===== src/rtl/mem_arb_pkg.sv =====
// mem_arb_pkg: shared types and limits for the memory arbiter (state enum, owner enum, MEM_LAT_MAX)
package mem_arb_pkg;
  typedef enum logic [1:0] {IDLE, ISSUE, WAIT, RESP} arb_state_t;
  typedef enum logic {OWN_CPU = 1'b0, OWN_DMA = 1'b1} owner_t;
  localparam int MEM_LAT_MAX = 8;
endpackage


===== src/rtl/mem_arbiter_rr_arb2.sv =====
// rr_arb2: two-way round-robin picker; in cpu_req/dma_req/owner, out valid (any req) and win (on a tie the requester that is not owner)
import mem_arb_pkg::*;
module rr_arb2 (
  input  logic   cpu_req,
  input  logic   dma_req,
  input  owner_t owner,
  output logic   valid,
  output owner_t win
);
  assign valid = cpu_req | dma_req;
  assign win = (cpu_req & dma_req) ? owner_t'(~owner) : (dma_req ? OWN_DMA : OWN_CPU);
endmodule


===== src/rtl/mem_arbiter.sv =====
// mem_arbiter: serializes CPU and DMA req/ack ports onto one memory port (mem_en/we/addr/wdata out, mem_rdata in after MEM_LAT), with busy/owner status
import mem_arb_pkg::*;
module mem_arbiter #(
  parameter int AW = 32,
  parameter int DW = 32,
  parameter int MEM_LAT = 1
) (
  input  logic          clk,
  input  logic          reset,
  input  logic          cpu_req,
  input  logic          cpu_we,
  input  logic [AW-1:0] cpu_addr,
  input  logic [DW-1:0] cpu_wdata,
  output logic [DW-1:0] cpu_rdata,
  output logic          cpu_ack,
  input  logic          dma_req,
  input  logic          dma_we,
  input  logic [AW-1:0] dma_addr,
  input  logic [DW-1:0] dma_wdata,
  output logic [DW-1:0] dma_rdata,
  output logic          dma_ack,
  output logic          mem_en,
  output logic          mem_we,
  output logic [AW-1:0] mem_addr,
  output logic [DW-1:0] mem_wdata,
  input  logic [DW-1:0] mem_rdata,
  output logic          busy,
  output logic          owner
);
  localparam int CW = $clog2(MEM_LAT_MAX);
  arb_state_t state, state_nx;
  owner_t own, win;
  logic grant;
  logic cmd_we;
  logic [AW-1:0] cmd_addr;
  logic [DW-1:0] cmd_wdata;
  logic [CW-1:0] cnt;
  rr_arb2 u_arb (
    .cpu_req(cpu_req),
    .dma_req(dma_req),
    .owner(own),
    .valid(grant),
    .win(win)
  );
  always_ff @(posedge clk)
    if (reset) state <= IDLE;
    else state <= state_nx;
  always_comb
    state_nx = state == IDLE  ? (grant ? ISSUE : IDLE) :
               state == ISSUE ? WAIT :
               state == WAIT  ? (cnt == '0 ? RESP : WAIT) : IDLE;
  always_ff @(posedge clk) begin
    if (reset) begin
      own       <= OWN_DMA;
      cmd_we    <= 1'b0;
      cmd_addr  <= '0;
      cmd_wdata <= '0;
      cnt       <= '0;
      cpu_rdata <= '0;
      dma_rdata <= '0;
    end else begin
      if (state == IDLE && grant) begin
        own       <= win;
        cmd_we    <= win == OWN_DMA ? dma_we : cpu_we;
        cmd_addr  <= win == OWN_DMA ? dma_addr : cpu_addr;
        cmd_wdata <= win == OWN_DMA ? dma_wdata : cpu_wdata;
      end
      if (state == ISSUE) cnt <= CW'(MEM_LAT - 1);
      if (state == WAIT && cnt != '0) cnt <= cnt - 1'b1;
      if (state == WAIT && cnt == '0 && !cmd_we) begin
        if (own == OWN_DMA) dma_rdata <= mem_rdata;
        else cpu_rdata <= mem_rdata;
      end
    end
  end
  always_comb begin
    mem_en    = state == ISSUE;
    mem_we    = state == ISSUE && cmd_we;
    mem_addr  = cmd_addr;
    mem_wdata = cmd_wdata;
    cpu_ack   = state == RESP && own == OWN_CPU;
    dma_ack   = state == RESP && own == OWN_DMA;
    busy      = state != IDLE;
    owner     = own;
  end
endmodule


===== config.mk =====
export PLATFORM = asap7
export DESIGN_NAME = mem_arbiter
export DESIGN_NICKNAME = d
export VERILOG_FILES = /design/src/rtl/mem_arb_pkg.sv /design/src/rtl/mem_arbiter_rr_arb2.sv /design/src/rtl/mem_arbiter.sv
export SDC_FILE = /design/constraint.sdc
export NUM_CORES = 1
export LEC_CHECK = 0
export ABC_AREA = 1
export BUFFER_PORTS_ARGS = -buffer_cell BUFx2_ASAP7_75t_R
export CAP_MARGIN = 25
export CORE_MARGIN = 1
export CORE_UTILIZATION = 35
export CORNER = BC
export CTS_CLUSTER_DIAMETER = 5
export DETAILED_ROUTE_END_ITERATION = 8
export SLEW_MARGIN = 0
export SYNTH_ARGS = -nofsm -noshare
export SYNTH_HDL_FRONTEND = slang
export SYNTH_SLANG_ARGS = --single-unit
export TNS_END_PERCENT = 5

===== constraint.sdc =====
# times in ps, capacitances in fF
create_clock -name clk -period 190 [get_ports clk]
set_input_delay 9.5 -clock clk [delete_from_list [all_inputs] [get_ports clk]]
set_output_delay 9.5 -clock clk [all_outputs]
set_load 3 [all_outputs]

==> key figures, run 1 <==
Status
  • Status: finished with violations
  • Failing checks: negative setup slack

Synthesis
  • Synth cell types: 22
  • Main synth FF type: DFFHQNx1
  • Syn Nets: 995
  • Mapped Cells: 829
  • Syn Std Cell Area: 106 um^2
  • Yosys reg bits: 135
  • Async S/R FF share, synth: 0
  • YS warnings: 1
  • Seq/Total Area, Yosys: 0.372
  • Post-synthesis average cell area: 0.127 um^2

CTS
  • CTS Buffer Depth: 2
  • Total CTS buffers: 17
  • CTS tree: built
  • Clock Root Buffer: BUFx4
  • Skew-Pair Late Insertion Delay: 64 ps
  • Htree depth: 4
  • CTS sink cnt: 135
  • Clk slew on worst S/H paths: 13 ps

Cells and area
  • NumNets Final: 1,799
  • Finished Layout Cells: 1,773
  • Design Area, Final: 175 um^2
  • Diode count: 0
  • # fillers: 1,355
  • Share of cells above drive strength 1: 0.635
  • Finished Core Util: 0.583
  • Area delta synth->final: 65.2%

Run
  • # Max-Cap Violations: 0

Worst setup path
  • CP arrival: 194 ps
  • CP startpoint kind: flip-flop
  • Critical Path End Type: output pin
  • CP max-delay cell: DFFHQNx2
  • Max incr delay on CP: 49 ps
  • Crit path max fanout: 25
  • Critical path, cell by cell: INVx4 > BUFx16f > BUFx6f
  • Worst path required time: 181 ps
  • Worst setup path class: reg2out

Floorplanning
  • Core Rows: 64
  • Die ar.: 375 um^2
  • Core area: 300 um^2
  • Die Y: 19.4 um
  • Chip width: 19.4 um
  • Io pins: 300
  • Initial core utilization: 0.353

STA
  • Crit share post-route: 1.07
  • Fmax: 4920 MHz
  • Unrepaired setup endpoints after global routing: yes
  • Least-Margin Pin Slew: 176 ps
  • Worst setup margin: -13.1 ps
  • Fin crit period: 203 ps
  • Worst rel slew slack: 0.450
  • Final-report max-slew violation count: 0
  • Clock Skew: 5.45 ps
  • Setup violations, final: 29
  • Final hold slack: 3.00 ps
  • Final Hold Vio Count: 0

Detailed routing
  • DR DRC count: 0
  • Vias: 11,100
  • Routed WL: 3410 um
  • Vias per std cell: 6.27
  • DR WL/cell: 1.92 um
  • Initial DRC Count: 234
  • Antenna viol nets, final: 0
  • Drt first pass iters: 4

Pwr
  • Power Density: 23,000 nW/um^2
  • Peak VDD IR: 0.00828 V
  • LEAKAGE: 112 nW

Placed design
  • Place WS: 5.72 ps
  • Hpwl dp: 1940 um
  • Routability cong.: 0.560
  • DP Cell Count: 1,206
  • Number of I/O port buffers: 299
  • Post-DP Area: 128 um^2

GRT
  • GRT Util Overall: 0.0971
  • Vias in the first global route: 9,242
  • Grt ovf: 0
  • Largest net degree at the start of global routing: 66
  • Global-route wire length before repair: 4590 um

Worst hold path
  • Hold crit path type: in2reg
## flip-flops by register name (all words and copies together) (netlist names)
signal / flops
cnt: 3
dma_rdata: 32
mem_wdata: 32
state: 2
mem_addr: 32
cmd_we: 1
cpu_rdata: 32
owner: 1
## timing repair
action	4_1_cts	5_1_grt
setup endpoints to repair	4	40
hold buffers	252	266
pin swaps	1	3
setup buffers	5	10
gates resized for setup	15	8
hold endpoints to repair	134	71
cloned	3	0
## stage by stage
step / setup TNS (ps) / total power [mW]
floorplan: 0 / 2.18
global placement: 0 / 2.45
detailed placement: 0 / 2.45
CTS: -1.19 / 3.83
global route: -411 / 4.11
finish: -183 / 4.02
## cells by family (layout without fill, tap and decap cells)
logic type             count (synthesis)  count (layout)  share of synthesized area
and+or+nand+nor                      149             149                      0.174
AOI/OAI and AO/OA                    332             332                      0.330
DFF                                  135             135                      0.372
buffers and inverters                213            1029                      0.123
## area by class of cell
| cell class | count | area [um^2] | area share |
|---|---|---|---|
| clock buffer | 24 | 4.97 | 0.0285 |
| clock inverter | 7 | 0.642 | 0.00367 |
| inverter | 136 | 6.12 | 0.0351 |
| multi-input combinational | 481 | 53.6 | 0.307 |
| sequential | 135 | 39.4 | 0.226 |
| tap | 128 | 3.73 | 0.0214 |
| timing repair buffer | 862 | 66.1 | 0.379 |
## routing by layer
metal	up-vias	routed length (um)	GRT usage
M7	-	0	0
M6	0	0	0
M5	0	175	0.0332
M4	179	442	0.0576
M3	808	1650	0.185
M2	5769	1150	0.202
M1	4360	-	-
## cells in the final DEF (no fill, tap or decap), types with 4 or more instances in the layout
cell type  synthesis  final
OA21x2           131    131
AND3x1            67     67
OAI21x1           66     66
NAND3x1           66     66
BUFx3             13     24
AO21x1            68     68
BUFx10             0     17
NAND2x2            2      5
AOI21x1           65     65
DFFHQNx1         135    132
NOR2x1             6      4
BUFx6f             0     16
BUFx2             58    816
INVx1            132    130
## worst max-delay path, delay by kind of cell, from the launching register on
kind	cells	cell delay (ps)
buffers and inverters	3	56
DFF	1	49
## cells in the mapped netlist, types with 2 or more instances
master    count  area, um^2
DFFHQNx1    135        39.4
INVx1       132        5.77
OA21x2      131        13.4
AO21x1       68        5.95
AND3x1       67        5.86
NAND3x1      66        10.6
OAI21x1      66        7.70
AOI21x1      65        7.58
BUFx2        58        4.23
BUFx3        13        1.14
BUFx12f       6        1.57
NOR2x1        6       0.525
NAND2x1       4       0.350
INVx2         2       0.117
INVx4         2       0.175
NAND2x2       2       0.292
## power by group
group          internal [mW]  total (mW)  switching [mW]
sequential              1.25        1.28          0.0350
combinational          0.749        1.50           0.749
clock                  0.757        1.23           0.477
total                   2.75        4.02            1.26
## worst paths after layout
kind / from / to / slack (ps) / cells after the start
worst max-delay path: owner$_SDFFE_PP1P_ / owner / -13 / 3
worst min-delay path: cpu_req / owner$_SDFFE_PP1P_ / 3 / 6
worst max register to register: owner$_SDFFE_PP1P_ / mem_addr[1]$_SDFFE_PP0P_ / -10 / 6
worst min register to register: cpu_rdata[18]$_SDFFE_PP0P_ / cpu_rdata[18]$_SDFFE_PP0P_ / 44 / 3
Note: power is estimated with default switching activity, not from simulation.
==> inputs of run 2 (changes only) <==
- SLEW_MARGIN: 0 -> 25
- SYNTH_HIERARCHICAL: unset -> 1
- SYNTH_MINIMUM_KEEP_SIZE: unset -> 0
==> run 2 against run 1 <==
The flow still finishes with violations (negative setup slack). Die area up 0.36%. Non-clock buffer count is 133 lower. Global-route usage fell by 0.81 points. Flip-flop and latch count unchanged. Combinational power shrank 17%. Clock skew shrank 2.0 ps. Critical endpoint is now mem_wdata[25]$_SDFFE_PP0P_. Clock power increased by 7%.
==> key figures, run 2 <==
Floorplanning
  • Chip width: 19.4 um
  • Core area: 300 um^2
  • Core Rows: 64
  • Initial core utilization: 0.354
  • Die Y: 19.4 um
  • Io pins: 300
  • Die ar.: 377 um^2

STA
  • Final-report max-slew violation count: 0
  • Setup violations, final: 3
  • Clock Skew: 3.50 ps
  • Worst setup margin: -2.09 ps
  • Crit share post-route: 1.01
  • Setup_tns: -5.92 ps
  • Fin crit period: 192 ps
  • Unrepaired setup endpoints after global routing: yes
  • Final hold slack: 2.50 ps
  • Fmax: 5210 MHz
  • Final Hold Vio Count: 0
  • Least-Margin Pin Slew: 126 ps
  • Worst rel slew slack: 0.606

Detailed routing
  • Routed WL: 2990 um
  • Vias per std cell: 6.01
  • Antenna viol nets, final: 0
  • M2 Routed Length: 1110 um
  • DR WL M3: 1380 um
  • Vias: 9,895
  • Initial DRC Count: 151
  • DR WL/cell: 1.82 um
  • DR DRC count: 0
  • Drt first pass iters: 4
  • M4 wire length: 387 um

Synthesis
  • Post-synth top area cell: DFFHQNx1
  • Syn Std Cell Area: 106 um^2
  • Async S/R FF share, synth: 0
  • Most numerous cell in the Yosys netlist: INVx1
  • Syn Nets: 992
  • Post-synth top area share: 0.371
  • Yosys reg bits: 135
  • Main synth FF type: DFFHQNx1
  • Ranking of synthesized cells by area: DFFHQNx1 (37%), NAND3x1 (9.8%), AOI21x1 (7.3%), OA211x2 (7.3%), OAI21x1 (7.1%)
  • Post-synthesis average cell area: 0.128 um^2
  • Synth top cells by count: INVx1 (138), DFFHQNx1 (135), AND2x2 (68), AO21x1 (68), NAND2x1 (68)
  • Mapped Cells: 826
  • Synth cell types: 22
  • Seq/Total Area, Yosys: 0.371
  • YS warnings: 33

Pwr
  • Power Density: 23,700 nW/um^2
  • LEAKAGE: 105 nW
  • Pwr Total: 3.88 mW
  • Peak VDD IR: 0.00691 V

Worst setup path
  • CP startpoint kind: flip-flop
  • CP arrival: 253 ps
  • Worst setup path class: reg2reg
  • Critical Path End Type: flip-flop
  • Worst path required time: 251 ps
  • Crit path max fanout: 25

CTS
  • Htree depth: 4
  • CTS Buffer Depth: 2
  • Clock Root Buffer: BUFx4
  • CTS tree: built
  • Clk slew on worst S/H paths: 12 ps
  • Skew-Pair Late Insertion Delay: 62 ps
  • Total CTS buffers: 17
  • CTS sink cnt: 135

Placed design
  • Hpwl dp: 1920 um
  • DP Cell Count: 1,221
  • Post-DP Area: 128 um^2
  • Number of I/O port buffers: 299
  • Routability cong.: 0.574

Cells and area
  • NumNets Final: 1,671
  • Design Area, Final: 164 um^2
  • # fillers: 1,456
  • Share of cells above drive strength 1: 0.599
  • Finished Layout Cells: 1,646
  • Most frequent cells in the layout: BUFx2 (688), INVx1 (136), DFFHQNx1 (132)
  • Leading cell type in the layout, fill and taps excluded: BUFx2
  • Area delta synth->final: 54.1%
  • Diode count: 0

GRT
  • Global-route wire length before repair: 4360 um
  • GRT Util Overall: 0.0890
  • Largest net degree at the start of global routing: 69
  • Grt ovf: 0
  • Vias in the first global route: 8,830

Status
  • Failing checks: negative setup slack
  • Status: finished with violations

Run
  • # Max-Cap Violations: 0

Worst hold path
  • Hold crit path type: in2reg
==> run 2: cell count changes after synthesis, moves of 5 or more <==
cell     delta
BUFx12f     +6
INVx1       +6
NAND2x1    +64
OA21x2    -130
BUFx2       -5
OA211x2    +65
BUFx3       -9
AND2x2     +67
AND3x1     -65
==> run 2: final cells by class <==
type	count	area, um^2	area share
clock inverter	6	0.525	0.00321
tap	128	3.73	0.0228
timing repair buffer	729	54.8	0.335
clock buffer	26	5.53	0.0338
sequential	135	39.4	0.241
inverter	141	6.31	0.0386
multi-input combinational	481	53.2	0.325
==> run 2: timing repair <==
action,CTS,global route
endpoints found under the hold margin,132,66
pin swaps,0,10
hold buffers,251,139
cloned,0,0
endpoints found under the setup margin,1,36
resized for setup,3,6
setup buffers,0,3
==> run 2: stage by stage <==
| stage | util | setup WS, ps |
|---|---|---|
| final | 0.546 | -2.09 |
| after global routing | 0.546 | -3.66 |
| after CTS | 0.511 | 0.687 |
| after detailed placement | 0.429 | 7.76 |
| after global placement | 0.429 | 11.1 |
| after floorplan | - | -7.57 |
==> run 2: path summary, 6_finish.rpt <==
path,endpoint,start,slack [ps],cells past startpoint
min,owner$_SDFFE_PP1P_,cpu_req,3,4
max reg2reg,mem_wdata[25]$_SDFFE_PP0P_,owner$_SDFFE_PP1P_,-2,7
min reg2reg,dma_rdata[11]$_SDFFE_PP0P_,dma_rdata[11]$_SDFFE_PP0P_,44,3
max,mem_wdata[25]$_SDFFE_PP0P_,owner$_SDFFE_PP1P_,-2,7
==> run 2: routing by layer <==
metal / up-vias / global-route usage / part of all wire
M7: - / 0 / 0.0010
M1: 4037 / - / -
M4: 131 / 0.0674 / 0.13
M5: 2 / 0.0263 / 0.038
M6: 2 / 0 / 0.00033
M2: 5090 / 0.182 / 0.37
M3: 633 / 0.163 / 0.46
==> run 2: kinds of logic after synthesis <==
kind of cell	synth area share
buffers and inverters	0.128
DFF	0.371
and+or+nand+nor	0.227
AOI/OAI and AO/OA	0.274
==> run 2: where the power goes <==
part,switching (mW),total [mW],internal (mW)
sequential,0.0698,1.32,1.25
combinational,0.660,1.25,0.592
clock,0.480,1.31,0.835
==> run 2: worst max-delay path, cell delays in order (launching register included) <==
cell      delay [ps]
DFFHQNx2          46
INVx3              9
AOI21x1           23
BUFx6f            26
AND2x2            23
AO21x1            17
BUFx2             14
OA211x2           21
==> inputs of run 3 (changes only) <==
- ABC_AREA: 1 -> unset
- ABC_CLOCK_PERIOD_IN_PS: unset -> 190
==> run 3 against run 2 <==
The flow now finishes without violations. Sequential share of layout area grew 0.79 points. Area after synthesis shrank 10%. Flip-flop and latch count is the same. Non-clock buffer count grew 39. Critical endpoint is now mem_addr[21]$_SDFFE_PP0P_. Highest routed layer is now M6.
==> key figures, run 3 <==
Worst setup path
  • Max incr delay on CP: 42 ps
  • Reg2Reg Depth: 8
  • Critical Path End Type: flip-flop
  • Crit path max fanout: 17
  • Critical R2R Launch: owner$_SDFFE_PP1P_
  • Worst path required time: 236 ps
  • Flop-to-flop setup slack: 0.4 ps
  • CP startpoint kind: flip-flop
  • Critical path, cell by cell: BUFx3 > INVx2 > AOI21x1 > BUFx6f > BUFx6f > NAND2x1 > OA211x2 > AOI211x1
  • Buf/Inv on CP: 4
  • Reg2reg end: mem_addr[21]$_SDFFE_PP0P_
  • CP arrival: 236 ps
  • Worst setup path class: reg2reg
  • CP max-delay cell: DFFHQNx1
  • Most frequent CP cell: BUFx6f
  • Family with the most delay on the worst path: buffers and inverters

Placed design
  • Hpwl dp: 1800 um
  • Place WS: 8.41 ps
  • Routability cong.: 0.549
  • Post-DP Area: 119 um^2
  • Number of I/O port buffers: 299

STA
  • Worst rel slew slack: 0.670
  • Final Hold Vio Count: 0
  • Setup violations, final: 0
  • Unrepaired setup endpoints after global routing: yes
  • Clock Skew: 3.84 ps
  • Fin crit period: 190 ps
  • Fmax: 5270 MHz
  • Crit share post-route: 0.998
  • Worst setup margin: 0.373 ps
  • Least-Margin Pin Slew: 106 ps
  • Final-report max-slew violation count: 0

Synthesis
  • Async S/R FF share, synth: 0
  • Synth top cells by count: INVx1 (204), DFFHQNx1 (135), OA211x2 (128)
  • Yosys reg bits: 135
  • Seq/Total Area, Yosys: 0.414
  • Post-synthesis average cell area: 0.125 um^2
  • Post-synth top area share: 0.414
  • Main synth FF type: DFFHQNx1
  • Synth cell types: 25
  • Ranking of synthesized cells by area: DFFHQNx1 (41%), OA211x2 (16%), AOI211x1 (12%), INVx1 (9.4%), NAND2x1 (6.3%)
  • Mapped Cells: 760
  • Syn Std Cell Area: 95.1 um^2
  • Syn Nets: 926
  • Post-synth top area cell: DFFHQNx1
  • Most numerous cell in the Yosys netlist: INVx1
  • YS warnings: 33

Detailed routing
  • Vias per std cell: 6.05
  • Initial DRC Count: 177
  • Vias: 9,777
  • Top sig layer: M6
  • Antenna viol nets, final: 0
  • DR WL/cell: 1.90 um
  • M2 Routed Length: 1060 um
  • Routed WL: 3070 um
  • Drt first pass iters: 4
  • DR WL M3: 1440 um
  • DR DRC count: 0
  • M4 wire length: 418 um

Cells and area
  • Register area: 39.4 um^2
  • Most frequent cells in the layout: BUFx2 (731), INVx1 (201), DFFHQNx1 (135)
  • Area delta synth->final: 66.2%
  • Design Area, Final: 158 um^2
  • Diode count: 0
  • Leading cell type in the layout, fill and taps excluded: BUFx2
  • # fillers: 1,187
  • Share of cells above drive strength 1: 0.652
  • Multi-input logic area: 41.1 um^2
  • NumNets Final: 1,650

CTS
  • Htree depth: 4
  • Clk slew on worst S/H paths: 12 ps
  • Clock Root Buffer: BUFx4
  • Total CTS buffers: 17
  • CTS tree: built
  • CTS sink cnt: 135
  • Skew-Pair Late Insertion Delay: 62 ps
  • CTS Buffer Depth: 2

GRT
  • Global-route wire length before repair: 4140 um
  • Largest net degree at the start of global routing: 69
  • GRT Util Overall: 0.0933
  • Grt ovf: 0
  • Vias in the first global route: 8,522

Pwr
  • P_sw: 1.26 mW
  • LEAKAGE: 96.9 nW
  • Gate power share: 0.318
  • Clock share of power: 0.346
  • Share of total power in sequential cells: 0.336
  • Peak VDD IR: 0.0153 V
  • Switching fraction of total power: 0.299
  • Pint: 2.96 mW
  • Power Density: 26,700 nW/um^2

Worst hold path
  • WHS Endpoint: mem_addr[28]$_SDFFE_PP0P_
  • Min-delay src: dma_addr[28]
  • WHS Path Cells: 6
  • Hold crit path type: in2reg

Floorplanning
  • Die ar.: 342 um^2
  • Chip width: 18.5 um
  • Initial core utilization: 0.358
  • Core area: 266 um^2
  • Core Rows: 60
  • Io pins: 300
  • Die Y: 18.5 um

Status
  • Status: finished, final reports clean

Run
  • # Max-Cap Violations: 0
## run 3: cell families after synthesis
kind of cell	share of synthesized area
flops	0.414
compound gates	0.286
buf+inv	0.154
simple gates	0.146
## run 3: how the worst max path moves through the flow
stage	cells past startpoint	slack, ps	from	to
final	8	0.4	owner$_SDFFE_PP1P_	mem_addr[21]$_SDFFE_PP0P_
after global routing	8	-4	owner$_SDFFE_PP1P_	mem_addr[21]$_SDFFE_PP0P_
after global placement	5	9	cnt[0]$_SDFFE_PP0P_	dma_rdata[10]$_SDFFE_PP0P_
after floorplan	9	-3	owner$_SDFFE_PP1P_	mem_addr[10]$_SDFFE_PP0P_
after CTS	4	3	owner$_SDFFE_PP1P_	dma_ack
after detailed placement	5	8	cnt[0]$_SDFFE_PP0P_	dma_rdata[13]$_SDFFE_PP0P_
## run 3: timing repair
item | 4_1_cts | 5_1_grt
pin swaps | 0 | 5
hold buffers | 238 | 194
setup buffers | 2 | 0
gates resized for setup | 6 | 4
setup endpoints to repair | 4 | 21
hold endpoints to repair | 131 | 82
## run 3: power by group through the flow
stage / Sequential (mW) / Combinational (mW) / Clock [mW]
global placement: 1.46 / 1.12 / 0
finish: 1.42 / 1.34 / 1.46
CTS: 1.42 / 1.24 / 1.47
detailed placement: 1.45 / 1.12 / 0
global route: 1.43 / 1.40 / 1.51
floorplan: 1.45 / 0.810 / 0
## run 3: tightest hold or removal path: cells and delay by family
kind                   cells  cell delay, ps
AO/OA/AOI/OAI              2              24
AND/OR/NAND/NOR            1               5
buffers and inverters      3              35
## run 3: through the flow
stage               TNS (ps)  power, mW  cells   util  hold slack (ps)
CTS                        0       4.13   1423  0.541            -26.4
global route           -12.5       4.33   1617  0.595           -0.510
detailed placement         0       2.58   1151  0.448             34.4
finish                     0       4.23   1617  0.595             1.27
floorplan              -52.9       2.26    760      -             19.1
global placement           0       2.58   1151  0.448             34.4
## run 3: metal layers
metal,global-route usage,vias up
M4,0.0607,157
M3,0.167,727
M6,0,0
M5,0.0363,2
M1,-,3917
M7,0,-
M2,0.199,4974
## run 3: final cells by class
cell class | count | area share
Clock buffer | 27 | 0.0395
Clock inverter | 5 | 0.00645
Inverter | 205 | 0.0571
Multi-Input combinational cell | 357 | 0.260
Sequential cell | 135 | 0.249
Tap cell | 120 | 0.0221
Timing Repair Buffer | 768 | 0.366
